## config.mk

```make
export PLATFORM = ihp-sg13g2
export DESIGN_NAME = tdsp_ds_arb_flat
export DESIGN_NICKNAME = d
export VERILOG_FILES = /design/src/rtl/tdsp_ds_pkg.sv /design/src/rtl/tdsp_ds_arb_if.sv /design/src/rtl/tdsp_ds_arb_fsm.sv /design/src/rtl/tdsp_ds_arb.sv /design/src/flat_wrapper.sv
export SDC_FILE = /design/constraint.sdc
export NUM_CORES = 1
export LEC_CHECK = 0
export BUFFER_PORTS_ARGS = -buffer_cell sg13g2_buf_2
export CAP_MARGIN = 0
export CORE_AREA = 18 18 81 84
export CTS_CLUSTER_SIZE = 5
export DETAILED_ROUTE_END_ITERATION = 7
export DIE_AREA = 0 0 99 102
export GPL_ROUTABILITY_DRIVEN = 1
export SETUP_SLACK_MARGIN = 0.1
export SYNTH_ARGS = -nofsm -noshare
export SYNTH_HDL_FRONTEND = slang
export SYNTH_SLANG_ARGS = --single-unit
```

## constraint.sdc

```tcl
create_clock -name clk -period 1.35 [get_ports clk]
set_input_delay 0.135 -clock clk [delete_from_list [all_inputs] [get_ports clk]]
set_output_delay 0.135 -clock clk [all_outputs]
set_load 0.01 [all_outputs]
```

## src/rtl/tdsp_ds_pkg.sv

```systemverilog
// Shared types and constants for the TDSP data-space arbiter: arbiter states,
// bank-mode encodings, address-region prefixes and port register addresses.
package tdsp_ds_pkg;

    typedef enum logic [1:0] {
        ST_IDLE     = 2'd0,
        ST_DMA_PEND = 2'd1,
        ST_DMA_OWN  = 2'd2,
        ST_RELEASE  = 2'd3
    } arb_state_e;

    // Bank-mode encodings; 11 behaves exactly like 00.
    localparam logic [1:0] MODE_DMA_PREV     = 2'b00;
    localparam logic [1:0] MODE_TDSP         = 2'b01;
    localparam logic [1:0] MODE_TDSP_AUTO    = 2'b10;
    localparam logic [1:0] MODE_DMA_PREV_ALT = 2'b11;

    // Region prefixes, matched against the top address bits.
    localparam logic [1:0] PFX_SCRATCH_A = 2'b10;
    localparam logic [2:0] PFX_SCRATCH_B = 3'b110;
    localparam logic [3:0] PFX_RCC       = 4'b1110;

    localparam logic [2:0] PORT_REG_MODE = 3'd0;
    localparam logic [2:0] PORT_REG_BANK = 3'd1;

endpackage

```

## src/rtl/tdsp_ds_arb_if.sv

```systemverilog
// TDSP/DMA side signals of the data-space arbiter, bundled with modports for
// the driving side (master) and the arbiter (slave).
interface tdsp_ds_arb_if #(
    parameter int ADDR_W = 8,
    parameter int BANK_W = 2
);

    logic [ADDR_W-1:0]        address;
    logic                     as;
    logic                     read;
    logic                     write;
    logic [2:0]               port_address;
    logic                     port_as;
    logic [7:0]               port_data;
    logic [BANK_W-1:0]        dma_bank;
    logic                     bus_request_in;
    logic                     bus_grant_out;
    logic                     t_wait;
    logic                     t_write_ds;
    logic                     t_read_ds;
    logic                     t_write_d;
    logic                     t_read_d;
    logic                     t_write_rcc;
    logic [BANK_W+ADDR_W-2:0] t_address_ds;
    logic [1:0]               bank_mode;

    modport master (
        output address, as, read, write, port_address, port_as, port_data,
        output dma_bank, bus_request_in,
        input  bus_grant_out, t_wait, t_write_ds, t_read_ds, t_write_d,
        input  t_read_d, t_write_rcc, t_address_ds, bank_mode
    );

    modport slave (
        input  address, as, read, write, port_address, port_as, port_data,
        input  dma_bank, bus_request_in,
        output bus_grant_out, t_wait, t_write_ds, t_read_ds, t_write_d,
        output t_read_d, t_write_rcc, t_address_ds, bank_mode
    );

endinterface

```

## src/rtl/tdsp_ds_arb_fsm.sv

```systemverilog
// Sample-memory arbiter between the TDSP and the DMA controller, with a burst
// counter that forces a one-cycle release when the TDSP has waited too long.
module tdsp_ds_arb_fsm
    import tdsp_ds_pkg::*;
#(
    parameter int MAX_BURST = 16
) (
    input  logic clk,
    input  logic reset_n,
    input  logic i_bus_req,
    input  logic i_samp_acc,
    output logic o_grant,
    output logic o_t_wait
);

    localparam int CNT_W = (MAX_BURST > 1) ? $clog2(MAX_BURST) : 1;
    localparam logic [CNT_W-1:0] CNT_LAST = CNT_W'(MAX_BURST - 1);

    arb_state_e       r_state;
    logic [CNT_W-1:0] r_cnt;
    logic             r_grant;
    logic             w_t_wait;

    // The pending->own move only fires once the sample access has ended, so
    // it can never coincide with a sample access; only DMA_OWN stalls.
    assign w_t_wait = i_samp_acc & (r_state == ST_DMA_OWN);
    assign o_t_wait = w_t_wait;
    assign o_grant  = r_grant;

    // State, burst counter and registered grant.
    always_ff @(posedge clk or negedge reset_n) begin
        if (!reset_n) begin
            r_state <= ST_IDLE;
            r_cnt   <= '0;
            r_grant <= 1'b0;
        end else begin
            case (r_state)
                ST_IDLE: begin
                    r_cnt <= '0;
                    if (i_bus_req && i_samp_acc) begin
                        r_state <= ST_DMA_PEND;
                        r_grant <= 1'b0;
                    end else if (i_bus_req) begin
                        r_state <= ST_DMA_OWN;
                        r_grant <= 1'b1;
                    end else begin
                        r_state <= ST_IDLE;
                        r_grant <= 1'b0;
                    end
                end
                ST_DMA_PEND: begin
                    r_cnt <= '0;
                    if (!i_bus_req) begin
                        r_state <= ST_IDLE;
                        r_grant <= 1'b0;
                    end else if (!i_samp_acc) begin
                        r_state <= ST_DMA_OWN;
                        r_grant <= 1'b1;
                    end else begin
                        r_state <= ST_DMA_PEND;
                        r_grant <= 1'b0;
                    end
                end
                ST_DMA_OWN: begin
                    if (!i_bus_req) begin
                        r_state <= ST_IDLE;
                        r_cnt   <= '0;
                        r_grant <= 1'b0;
                    end else if (w_t_wait && (r_cnt == CNT_LAST)) begin
                        r_state <= ST_RELEASE;
                        r_cnt   <= '0;
                        r_grant <= 1'b0;
                    end else if (w_t_wait) begin
                        r_state <= ST_DMA_OWN;
                        r_cnt   <= r_cnt + CNT_W'(1);
                        r_grant <= 1'b1;
                    end else begin
                        r_state <= ST_DMA_OWN;
                        r_cnt   <= '0;
                        r_grant <= 1'b1;
                    end
                end
                ST_RELEASE: begin
                    r_state <= ST_IDLE;
                    r_cnt   <= '0;
                    r_grant <= 1'b0;
                end
                default: begin
                    r_state <= ST_IDLE;
                    r_cnt   <= '0;
                    r_grant <= 1'b0;
                end
            endcase
        end
    end

endmodule

```

## src/rtl/tdsp_ds_arb.sv

```systemverilog
// TDSP data-space front end: region decode, bank-extended sample addressing
// with port-programmed bank registers, and the sample-memory arbiter.
module tdsp_ds_arb
    import tdsp_ds_pkg::*;
#(
    parameter int ADDR_W    = 8,
    parameter int BANK_W    = 2,
    parameter int MAX_BURST = 16
) (
    input  logic           clk,
    input  logic           reset_n,
    tdsp_ds_arb_if.slave   bus
);

    logic [1:0]        r_bank_mode;
    logic [BANK_W-1:0] r_tdsp_bank;
    logic [BANK_W-1:0] w_bank;
    logic [BANK_W-1:0] w_dma_prev;
    logic              w_sample;
    logic              w_scratch;
    logic              w_rcc;
    logic              w_rcc_last;
    logic              w_samp_acc;
    logic              w_t_wait;
    logic              w_grant;
    logic              w_t_write_rcc;
    logic              w_port_wr;
    logic              w_unused_bits;

    assign w_sample   = ~bus.address[ADDR_W-1];
    assign w_scratch  = (bus.address[ADDR_W-1 -: 2] == PFX_SCRATCH_A) |
                        (bus.address[ADDR_W-1 -: 3] == PFX_SCRATCH_B);
    assign w_rcc      = (bus.address[ADDR_W-1 -: 4] == PFX_RCC);
    assign w_rcc_last = &bus.address[ADDR_W-5:0];
    assign w_samp_acc = w_sample & bus.as;
    assign w_port_wr  = bus.port_as & bus.write;
    assign w_dma_prev = bus.dma_bank - BANK_W'(1);
    assign w_unused_bits = ^bus.port_data;

    assign w_t_write_rcc   = w_rcc & bus.as & bus.write;
    assign bus.t_write_rcc = w_t_write_rcc;
    assign bus.t_write_d   = w_scratch & bus.as & bus.write;
    assign bus.t_read_d    = w_scratch & bus.as & bus.read;
    assign bus.t_write_ds  = w_samp_acc & bus.write & ~w_t_wait;
    assign bus.t_read_ds   = w_samp_acc & bus.read & ~w_t_wait;
    assign bus.t_wait      = w_t_wait;
    assign bus.bus_grant_out = w_grant;
    assign bus.bank_mode   = r_bank_mode;
    assign bus.t_address_ds = {w_bank, bus.address[ADDR_W-2:0]};

    tdsp_ds_arb_fsm #(
        .MAX_BURST (MAX_BURST)
    ) u_fsm (
        .clk        (clk),
        .reset_n    (reset_n),
        .i_bus_req  (bus.bus_request_in),
        .i_samp_acc (w_samp_acc),
        .o_grant    (w_grant),
        .o_t_wait   (w_t_wait)
    );

    // Bank selection from the current mode.
    always_comb begin
        w_bank = w_dma_prev;
        case (r_bank_mode)
            MODE_DMA_PREV:     w_bank = w_dma_prev;
            MODE_TDSP:         w_bank = r_tdsp_bank;
            MODE_TDSP_AUTO:    w_bank = r_tdsp_bank;
            MODE_DMA_PREV_ALT: w_bank = w_dma_prev;
            default:           w_bank = w_dma_prev;
        endcase
    end

    // Port-programmed mode/bank registers; a port write beats auto-increment.
    always_ff @(posedge clk or negedge reset_n) begin
        if (!reset_n) begin
            r_bank_mode <= 2'b00;
            r_tdsp_bank <= '0;
        end else begin
            if (w_port_wr && (bus.port_address == PORT_REG_MODE)) begin
                r_bank_mode <= bus.port_data[1:0];
            end else begin
                r_bank_mode <= r_bank_mode;
            end
            if (w_port_wr && (bus.port_address == PORT_REG_BANK)) begin
                r_tdsp_bank <= bus.port_data[BANK_W-1:0];
            end else if ((r_bank_mode == MODE_TDSP_AUTO) && w_t_write_rcc && w_rcc_last) begin
                r_tdsp_bank <= r_tdsp_bank + BANK_W'(1);
            end else begin
                r_tdsp_bank <= r_tdsp_bank;
            end
        end
    end

endmodule

```

## src/flat_wrapper.sv

```systemverilog
// flat-port wrapper written by rule: the top's interface ports become plain ports
module tdsp_ds_arb_flat import tdsp_ds_pkg::*;
#(
    parameter int ADDR_W    = 8,
    parameter int BANK_W    = 2,
    parameter int MAX_BURST = 16
)
  (clk, reset_n, bus_address, bus_as, bus_read, bus_write, bus_port_address, bus_port_as, bus_port_data, bus_dma_bank, bus_bus_request_in, bus_bus_grant_out, bus_t_wait, bus_t_write_ds, bus_t_read_ds, bus_t_write_d, bus_t_read_d, bus_t_write_rcc, bus_t_address_ds, bus_bank_mode);
  tdsp_ds_arb_if #(.ADDR_W(ADDR_W), .BANK_W(BANK_W)) bus_i ();
  input  logic clk;
  input  logic reset_n;
  input wire logic [$bits(bus_i.address)-1:0] bus_address;
  input wire logic [$bits(bus_i.as)-1:0] bus_as;
  input wire logic [$bits(bus_i.read)-1:0] bus_read;
  input wire logic [$bits(bus_i.write)-1:0] bus_write;
  input wire logic [$bits(bus_i.port_address)-1:0] bus_port_address;
  input wire logic [$bits(bus_i.port_as)-1:0] bus_port_as;
  input wire logic [$bits(bus_i.port_data)-1:0] bus_port_data;
  input wire logic [$bits(bus_i.dma_bank)-1:0] bus_dma_bank;
  input wire logic [$bits(bus_i.bus_request_in)-1:0] bus_bus_request_in;
  output wire logic [$bits(bus_i.bus_grant_out)-1:0] bus_bus_grant_out;
  output wire logic [$bits(bus_i.t_wait)-1:0] bus_t_wait;
  output wire logic [$bits(bus_i.t_write_ds)-1:0] bus_t_write_ds;
  output wire logic [$bits(bus_i.t_read_ds)-1:0] bus_t_read_ds;
  output wire logic [$bits(bus_i.t_write_d)-1:0] bus_t_write_d;
  output wire logic [$bits(bus_i.t_read_d)-1:0] bus_t_read_d;
  output wire logic [$bits(bus_i.t_write_rcc)-1:0] bus_t_write_rcc;
  output wire logic [$bits(bus_i.t_address_ds)-1:0] bus_t_address_ds;
  output wire logic [$bits(bus_i.bank_mode)-1:0] bus_bank_mode;
  assign bus_i.address = bus_address;
  assign bus_i.as = bus_as;
  assign bus_i.read = bus_read;
  assign bus_i.write = bus_write;
  assign bus_i.port_address = bus_port_address;
  assign bus_i.port_as = bus_port_as;
  assign bus_i.port_data = bus_port_data;
  assign bus_i.dma_bank = bus_dma_bank;
  assign bus_i.bus_request_in = bus_bus_request_in;
  assign bus_bus_grant_out = bus_i.bus_grant_out;
  assign bus_t_wait = bus_i.t_wait;
  assign bus_t_write_ds = bus_i.t_write_ds;
  assign bus_t_read_ds = bus_i.t_read_ds;
  assign bus_t_write_d = bus_i.t_write_d;
  assign bus_t_read_d = bus_i.t_read_d;
  assign bus_t_write_rcc = bus_i.t_write_rcc;
  assign bus_t_address_ds = bus_i.t_address_ds;
  assign bus_bank_mode = bus_i.bank_mode;
  tdsp_ds_arb #(.ADDR_W(ADDR_W), .BANK_W(BANK_W), .MAX_BURST(MAX_BURST)) u_core (.clk(clk), .reset_n(reset_n), .bus(bus_i));
endmodule
```

Word level (Yosys, flattened, before mapping)
Index checks and enable logic that the tools add are counted.

Add/subtract/negate cells: 3. Muxes and demuxes: 21. Bitwise gates (word level): 15. Reduce and logical (&&, ||, !) cells: 14. Equal/unequal tests: 11.

Operators with widths (count): 2-bit 2-to-1 mux (7); 1-bit AND (12); 4-bit 2-to-1 mux (3); 2-bit == test, second input constant (5); 4-bit == test, second input constant (2); 2-bit case mux with 4 select lines (1); 4-bit case mux with 2 select lines (1); 1-bit 2-to-1 mux (7); 1-bit logical AND (6); 4-bit by 1-bit adder with 4-bit output, second input constant (1); 2-bit by 1-bit == test with 1-bit output, second input constant (2); 2-bit logical NOT (2); 1-bit case mux with 4 select lines (1); 2-bit case mux with 2 select lines (1); 4-bit AND reduction (1); 2-bit OR reduction (2); 3-bit by 1-bit == test with 1-bit output, second input constant (1); 3-bit == test, second input constant (1); 3-bit logical NOT (1); 3-bit OR reduction (1); 2-bit by 1-bit adder with 2-bit output, second input constant (1); 1-bit NOT (2); 2-bit nonzero test (1); 2-bit by 1-bit subtractor with 2-bit output, second input constant (1); 1-bit OR (1).

Output and inout bits: 18. Register bits after elaboration: 11. Word-level logic and storage cells: 69.

Logic depth before layout (Yosys ltp)
Gate-level depths: netlist of run 1.

Depth in word-level cells: 7. Mapped depth: 4. Mapped depth without buffers: 4.

Cells and area by module
A second synthesis of run 1 with hierarchy kept.

Cells, all modules: 75. Area total of the unflattened synthesis: 1164.8 sq um.

Modules (own cells, without submodules): tdsp_ds_arb (instances 1, cells an instance 47, area each 627.8 sq um, sequential area each 196.0 sq um); tdsp_ds_arb_fsm (instances 1, cells an instance 28, area each 537.1 sq um, sequential area each 342.9 sq um).

Worst setup path before layout of run 1
Ideal clock, no wire load.

Kind: input-to-reg. Start: input port bus_port_as. End: register u_core.r_bank_mode[0], in the netlist u_core.bus.bank_mode[0]. Data arrival time: 0.653 ns. Path slack: 0.575 ns. Stages on the path: 4. Library setup time: 0.122 ns. Path buffers: 0. Path through: nor2b_2 -> and3_2 -> nor2b_2 -> mux2_1.

Word-level cells in the longest chain between the ends: 2.

Ends and longest elaborated chain: start, declared (RTL line flat_wrapper.sv:17) `input wire logic [$bits(bus_i.port_as)-1:0] bus_port_as;`; 1-bit AND (RTL line tdsp_ds_arb.sv:36) `assign w_port_wr = bus.port_as & bus.write;`; 1-bit logical AND (RTL line tdsp_ds_arb.sv:80) `if (w_port_wr && (bus.port_address == PORT_REG_MODE)) begin`; end signal, assigned (RTL line tdsp_ds_arb.sv:81) `r_bank_mode <= bus.port_data[1:0];`; end signal, assigned (RTL line tdsp_ds_arb.sv:83) `r_bank_mode <= r_bank_mode;`; end, declared (RTL line tdsp_ds_arb.sv:15) `logic [1:0] r_bank_mode;`.

No other way between the ends. A chain may end at the register's enable or synchronous reset.

Final worst setup path of run 1
Start: register u_core.r_bank_mode[0], in the netlist u_core.bus.bank_mode[0]. End: output port bus_t_address_ds[7].

Word-level cells in the longest chain between the ends: 3. Elaborated cells on any way between the ends: 7. Those cells by class: eq/ne: 3; mux: 1; reduce/logical: 3.

Ends and longest elaborated chain: 2-bit by 1-bit == test with 1-bit output (tied with other cells) (RTL line tdsp_ds_arb.sv:65) `case (r_bank_mode)`; 2-bit OR reduction (no source line); 2-bit case mux with 2 select lines * (RTL line tdsp_ds_arb.sv:65); end, declared (RTL line flat_wrapper.sv:28) `output wire logic [$bits(bus_i.t_address_ds)-1:0] bus_t_address_ds;`.

Mark *: on every way between the ends. The rest lies on a longest branch, timed or not.

==> results of run 1 <==
[worst max path at each step]
stage / to / from / depth (start not counted) / slack [ns]
global placement: u_core.bus.bank_mode[0] / bus_port_as / 5 / 0.49
global route: bus_t_address_ds[8] / u_core.bus.bank_mode[0] / 4 / 0.29
CTS: bus_t_address_ds[7] / u_core.bus.bank_mode[0] / 4 / 0.37
detailed placement: u_core.r_tdsp_bank[0] / bus_address[5] / 5 / 0.47
floorplan: u_core.bus.bank_mode[0] / bus_port_as / 4 / 0.57
finish: bus_t_address_ds[7] / u_core.bus.bank_mode[0] / 4 / 0.39
[worst max-delay path: stages, from the launching register on]
cell      delay (ns)
dfrbpq_1        0.23
xor2_1          0.20
nand2_1         0.09
o21ai_1         0.05
buf_2           0.11
[sequential cells by signal, summed over array words and instances, names as in the netlist]
name	count
u_core.r_tdsp_bank	2
u_core.u_fsm.r_state	2
u_core.u_fsm.o_grant	1
u_core.u_fsm.r_cnt	4
u_core.bus.bank_mode	2
[cells by family after synthesis]
group	Yosys count
XOR/XNOR	5
AND/OR/NAND/NOR	37
flip-flops	11
AO/OA/AOI/OAI	8
multiplexers	3
buffers and inverters	16
[power by group through the flow]
stage	combinational [mW]	sequential, mW	clock (mW)
2_1_floorplan	0.0852	0.495	0
3_3_place_gp	0.164	0.494	0
3_5_place_dp	0.170	0.495	0
4_1_cts	0.171	0.487	0.113
5_1_grt	0.188	0.488	0.128
6_report	0.168	0.487	0.110
[final cells by class]
type | count | area (um^2) | area share [%]
Inverter | 9 | 50.8 | 3.24
Timing Repair Buffer | 40 | 361 | 23.0
Clock buffer | 3 | 27.2 | 1.74
Clock inverter | 1 | 5.44 | 0.347
Sequential cell | 11 | 539 | 34.4
Multi-Input combinational cell | 53 | 584 | 37.3
[cells in the mapped netlist]
library cell	count	area (um^2)
and2_1	3	27.2
inv_1	8	43.5
dfrbpq_1	11	539
nand4_1	5	54.4
buf_1	7	50.8
a21oi_1	2	18.1
inv_2	1	7.26
and3_2	1	12.7
nand3b_1	2	25.4
a221oi_1	2	29.0
nor3_2	1	16.3
xor2_1	4	58.1
nand2_2	2	21.8
nor2b_1	4	36.3
nand3_1	3	27.2
mux2_1	3	54.4
nor2_1	5	36.3
o21ai_1	4	36.3
xnor2_1	1	14.5
nor3_1	2	18.1
nand2b_1	1	9.07
nor2b_2	2	25.4
nand2_1	4	29.0
nor4_2	1	21.8
and3_1	1	12.7
[cell usage in the layout (no fill, tap or decap), types with 2 or more instances in the layout]
cell / n
o21ai_1: 4
a221oi_1: 2
xor2_1: 4
mux2_1: 3
nand2_1: 4
nand4_1: 5
and2_1: 3
nor2b_1: 4
nand3b_1: 2
inv_1: 9
nand3_1: 3
nand2_2: 2
buf_2: 42
nor3_1: 2
nor2_1: 5
dfrbpq_1: 11
nor2b_2: 2
a21oi_1: 2
[metal layers]
metal / up-vias / GRT usage [%] / routed length (um) / part of all wire (%)
Metal5: - / 0 / 0 / 0
Metal4: 0 / 0 / 34 / 1.2
Metal3: 12 / 5.91 / 1180 / 43
Metal2: 295 / 10.5 / 1510 / 55
Metal1: 345 / - / - / -
==> out/metrics.cfg, run 1 <==
[timing]
relSlewSlack_pct=90.7
rsz0062_at_grt=false
fin_crit_sh_pct=71.2
finClkSkew_ns=0.00486
worst_pin_slew_ns=0.233
clock.fmax_mhz=1040
fin_tns_setup_ns=0
holdWs_ns=0.135
setup_viol=0
drv_fanout=0
drv_slew=0
min_period_ns=0.962
timing.final.ws_setup_ns=0.388
hold_violations=0

[critical_path]
ff2ff_setup_slack_ns=0.53
critPathKind=flop to output port
required_ns=1.22
start_kind=flop
crit_fanout=4
cp_data_arrival_time_ns=0.83
ff2ff_path_depth=3
timing.rr.start=u_core.u_fsm.r_state[1]
end_kind=output port
r2r_end=u_core.u_fsm.r_cnt[0]

[logic_synthesis]
synth_compound_area_share_pct=6.81
synth_simple_gate_area_share_pct=30.5
synth_area_mm2=0.00122
yosysWarnings=1
synth_xor_area_share_pct=5.93
syn-num-nets=108
syn_area_per_cell_um2=15.3
synth-seq-area-share_pct=44.0
synthCells=80
synth_cell_type_count=25
ys_ff_latch=11
synth.area.mux_share_pct=4.44
synth_comb_area_leader=simple AND/OR/NAND/NOR gates

[place]
placed_cells=113
dp_hpwl_um=2390
dp_slack_ns=0.470
place_area_mm2=0.00153
gp_congestion=0.563
portBuffers=39

[drt]
vias_per_cell=5.57
drc=0
drt_iter0_drc=31
vias=652
drt_first_pass_iters=5
routedWlPerCell_um=23.3
ant_nets=0
routed_wl_um=2730

[finish]
design_area_mm2=0.00157
area_growth_pct=28.0
nNetsFinal=146
fin_cells=117
utilization_pct=39.1
n_antenna_cell=0
drive_gt1_share_pct=42.7
n_fill_cell=261

[run]
cap_violations=0

[cts]
cts_setup_buffers=0
cts_resized=0
cts_root_buf=buf_2
cts_hold_buf=0
cts.sink_count=11
clk_latency_ns=0.16
clock_path_buffers=2
cts_buffers=3
cts-htree-levels=1
cts_tree=done
path_clk_slew_ns=0.06

[die]
die_h_um=102
initial_core_util_pct=30.5
row_count=17
taps=0
io_pins=46
core_area_mm2=0.00401
die-width_um=99
dieArea_mm2=0.0101

[power_and_ir_drop]
pwr-share-clk_pct=14.4
swShare_pct=21.4
power_mw=0.764
p_int_mw=0.601
power_density_mw_per_mm2=488
p_seq_share_pct=63.6
p_leak_nw=160
peakVddDrop_mv=2.90
p_switching_mw=0.163
comb_power_share_pct=22.0

[global_route]
overflow=0
grt_antenna_before_repair=0
grt_max_degree=9
grt_pass1_wl_um=4460
track_usage_pct=3.99
grt_pass1_vias=707

[worst_hold_path]
holdPathStages=2
hp-start=bus_bus_request_in
holdPathEnd=u_core.u_fsm.r_state[0]
hold_path.class=input pin to flop

[status]
outcome=completed

No activity file was read; power rests on OpenSTA's default activity.
==> inputs of run 2 (changes only) <==
- clock period: 1.35 -> 1 ns (I/O delays scaled with it)
==> run 2 against run 1 <==
Clock power increased by 40%. Cell count increased by 1.7%. Routed wire length increased by 3.9%. Critical endpoint unchanged.
==> out/metrics.cfg, run 2 (synthesized netlist as in run 1, its figures left out) <==
[power_and_ir_drop]
comb_power_share_pct=22.9
peakVddDrop_mv=2.30
p_int_mw=0.822
power_density_mw_per_mm2=660
p_seq_share_pct=62.5
power_mw=1.05
p_leak_nw=157
p_switching_mw=0.228
swShare_pct=21.7
pwr-share-clk_pct=14.6

[finish]
area_growth_pct=29.9
fin_cells=119
regMostFlops=u_core.u_fsm.r_cnt
final_common_cell=buf_2
n_antenna_cell=0
layout_common_cells=buf_2 (42), inv_1 (9), dfrbpq_1 (8)
nNetsFinal=148
n_fill_cell=268
drive_gt1_share_pct=45.4
largest_reg_flops=4
utilization_pct=39.7

[die]
row_count=17
taps=0
initial_core_util_pct=30.5
core_area_mm2=0.00401
die-width_um=99
die_h_um=102
io_pins=46
dieArea_mm2=0.0101

[critical_path]
crit_fanout=4
ff2ff_setup_slack_ns=0.14
cp_data_arrival_time_ns=0.78
end_kind=output port
required_ns=0.90
critPathKind=flop to output port
start_kind=flop

[global_route]
track_usage_pct=4.10
overflow=0
grt_antenna_before_repair=0
grt_max_degree=9
grt_pass1_wl_um=4490
grt_pass1_vias=685

[cts]
clk_latency_ns=0.17
cts_tree=done
cts.sink_count=11
path_clk_slew_ns=0.07
cts_buffers=3
clock_path_buffers=2
cts_root_buf=buf_2
cts-htree-levels=1

[timing]
drv_slew=0
timing.final.ws_setup_ns=0.125
worst_pin_slew_ns=0.236
hold_violations=0
fin_crit_sh_pct=87.5
rsz0062_at_grt=true
fin_tns_setup_ns=0
finClkSkew_ns=0.00899
drv_fanout=0
setup_viol=0
min_period_ns=0.875
relSlewSlack_pct=90.6
clock.fmax_mhz=1140

[run]
cap_violations=0

[drt]
wl_metal2_um=1600
drt_first_pass_iters=4
wl_metal4_um=30
vias_per_cell=5.27
routedWlPerCell_um=23.8
routed_wl_um=2830
drt_iter0_drc=14
routed-wl-metal3_um=1210
drc=0
vias=627
ant_nets=0

[place]
dp_hpwl_um=2500
dp_slack_ns=0.130
gp_congestion=0.564
portBuffers=39
placed_cells=113

[worst_hold_path]
hold_path.class=input pin to flop

[status]
outcome=completed

## run 2: path summary, 6_finish.rpt
check                                               end               startpoint  depth (start not counted)
worst max-delay path                bus_t_address_ds[7]  u_core.bus.bank_mode[1]                          4
worst min-delay path            u_core.u_fsm.r_state[0]       bus_bus_request_in                          2
worst max register to register    u_core.r_tdsp_bank[0]  u_core.bus.bank_mode[1]                          5
worst min register to register    u_core.u_fsm.r_cnt[0]    u_core.u_fsm.r_cnt[0]                          1
max in group asynchronous         u_core.u_fsm.r_cnt[2]                  reset_n                          2
min in group asynchronous       u_core.bus.bank_mode[0]                  reset_n                          1
## run 2: cell type report
cell class	instances	area [um^2]	share of cell area (%)
timing repair buffer	42	376	23.6
inverter	9	50.8	3.19
clock buffer	3	27.2	1.71
multi-input combinational	53	588	36.9
sequential	11	544	34.2
clock inverter	1	5.44	0.342
## run 2: power groups by stage
stage	Combinational, mW	Sequential, mW	Clock, mW
finish	0.240	0.657	0.154
global route	0.268	0.658	0.186
CTS	0.240	0.657	0.161
detailed placement	0.230	0.669	0
global placement	0.222	0.667	0
floorplan	0.115	0.668	0
## run 2: per-stage QoR
step                hold WS [ns]  cell area (um^2)
floorplan                  0.190              1220
global placement           0.272              1530
detailed placement         0.279              1530
CTS                       0.0909              1580
global route              0.0756              1590
finish                    0.0955              1590
## run 2: worst max-delay path: stages (launching register included)
cell      delay (ns)
dfrbpq_2        0.21
xor2_1          0.17
nand2_1         0.08
o21ai_1         0.05
buf_2           0.11
## run 2: timing repair
| item | in CTS | in global routing |
|---|---|---|
| pin swaps | 1 | 3 |
| endpoints found under the setup margin | 3 | 3 |
| setup buffers | 1 | 1 |
| resized for setup | 3 | 1 |
| cloned | 0 | 0 |
| hold buffers | 0 | 0 |
## run 2: layer usage
layer | up-vias | share of wire [%] | global-route usage, %
Metal5 | - | 0 | 0
Metal4 | 0 | 1.1 | 0
Metal1 | 350 | - | -
Metal3 | 4 | 43 | 6.02
Metal2 | 273 | 56 | 10.9
==> inputs of run 3 (changes only) <==
- CTS_BUF_LIST: unset -> sg13g2_buf_4 sg13g2_buf_8
==> run 3 against run 2 <==
Count of clock-buffer cells in the layout did not move. Critical path depth did not move. Global-route usage barely moved. Die area did not move. Setup slack improved by 0.0027 ns. Register-to-register slack barely moved. Largest power group unchanged. Highest routed layer unchanged.
==> out/metrics.cfg, run 3 (synthesized netlist as in run 1, its figures left out) <==
[critical_path]
start_kind=flop
critPathKind=flop to output port
crit_fanout=4
cp_data_arrival_time_ns=0.77
end_kind=output port
required_ns=0.90

[finish]
area_growth_pct=31.3
design_area_mm2=0.00161
nNetsFinal=148
multi_input_area_um2=588
layout_common_cells=buf_2 (39), inv_1 (9), dfrbpq_1 (8)
drive_gt1_share_pct=45.4
regMostFlops=u_core.u_fsm.r_cnt
final_common_cell=buf_2
largest_reg_flops=4
n_fill_cell=267
utilization_pct=40.1
n_antenna_cell=0
fin_cells=119
seq_area_um2=544

[power_and_ir_drop]
comb_power_share_pct=21.7
p_leak_nw=156
power_density_mw_per_mm2=689
pwr-share-clk_pct=18.8
swShare_pct=21.0
p_switching_mw=0.232
peakVddDrop_mv=4.70
p_seq_share_pct=59.5
p_int_mw=0.876

[place]
dp_hpwl_um=2500
placed_cells=113
place_area_mm2=0.00153
gp_congestion=0.564
portBuffers=39

[drt]
drt_iter0_drc=9
wl_metal4_um=6
wl_metal2_um=1630
ant_nets=0
routedWlPerCell_um=23.8
vias_per_cell=5.29
routed_wl_um=2830
drt_first_pass_iters=4
drc=0
routed-wl-metal3_um=1190
vias=629

[cts]
cts_buffers=3
cts.sink_count=11
path_clk_slew_ns=0.04
cts-htree-levels=1
cts_root_buf=buf_4
clock_path_buffers=2
cts_hold_buf=0
clk_latency_ns=0.17
cts_tree=done

[timing]
relSlewSlack_pct=90.6
drv_slew=0
finClkSkew_ns=0.00483
holdWs_ns=0.0978
setup_viol=0
rsz0062_at_grt=true
worst_pin_slew_ns=0.236
clock.fmax_mhz=1150
fin_tns_setup_ns=0
min_period_ns=0.872
drv_fanout=0
fin_crit_sh_pct=87.2
hold_violations=0

[run]
cap_violations=0

[global_route]
grt_antenna_before_repair=0
grt_pass1_wl_um=4490
grt_pass1_vias=685
overflow=0
track_usage_pct=4.13
grt_max_degree=9

[die]
row_count=17
dieArea_mm2=0.0101
die-width_um=99
taps=0
die_h_um=102
core_area_mm2=0.00401
io_pins=46
initial_core_util_pct=30.5

[status]
outcome=completed

[worst_hold_path]
hold_path.class=input pin to flop

-- run 3: metal layers --
| metal | GRT usage (%) | vias to the layer above | part of all wire (%) |
|---|---|---|---|
| Metal5 | 0 | - | 0 |
| Metal4 | 0 | 0 | 0.21 |
| Metal3 | 6.02 | 4 | 42 |
| Metal2 | 11.0 | 276 | 58 |
| Metal1 | - | 349 | - |
-- run 3: power by group through the flow --
| stage | Clock, mW | Combinational [mW] | Sequential (mW) |
|---|---|---|---|
| 2_1_floorplan | 0 | 0.115 | 0.668 |
| 3_3_place_gp | 0 | 0.222 | 0.667 |
| 3_5_place_dp | 0 | 0.230 | 0.669 |
| 4_1_cts | 0.216 | 0.240 | 0.661 |
| 5_1_grt | 0.240 | 0.268 | 0.663 |
| 6_report | 0.208 | 0.240 | 0.660 |
-- run 3: final timing paths --
path	from	end	slack, ns	cells past startpoint
max reg2reg	u_core.bus.bank_mode[1]	u_core.r_tdsp_bank[0]	0.15	5
max in group asynchronous	reset_n	u_core.u_fsm.r_cnt[2]	0.59	2
max	u_core.bus.bank_mode[1]	bus_t_address_ds[7]	0.13	4
min in group asynchronous	reset_n	u_core.bus.bank_mode[1]	0.12	1
min reg2reg	u_core.u_fsm.r_cnt[0]	u_core.u_fsm.r_cnt[0]	0.32	1
min	bus_bus_request_in	u_core.u_fsm.r_state[0]	0.1	2
-- run 3: metrics by stage --
step | power [mW] | setup slack (ns)
floorplan | 0.783 | 0.260
global placement | 0.889 | 0.178
detailed placement | 0.899 | 0.130
CTS | 1.12 | 0.101
global route | 1.17 | 0.0428
finish | 1.11 | 0.128
-- run 3: critical path, cell delays in order, from the launching register on --
cell,delay [ns]
dfrbpq_2,0.20
xor2_1,0.17
nand2_1,0.08
o21ai_1,0.05
buf_2,0.11
-- run 3: repair_timing --
item | 4_1_cts | 5_1_grt
setup endpoints to repair | 3 | 3
pin swaps | 2 | 2
setup buffers | 1 | 1
gates resized for setup | 3 | 1
-- run 3: cell type report --
cell class / instances / share of cell area [%]
Timing Repair Buffer: 42 / 23.4
Sequential cell: 11 / 33.9
Multi-Input combinational cell: 53 / 36.6
Clock buffer: 3 / 2.71
Inverter: 9 / 3.16
Clock inverter: 1 / 0.339
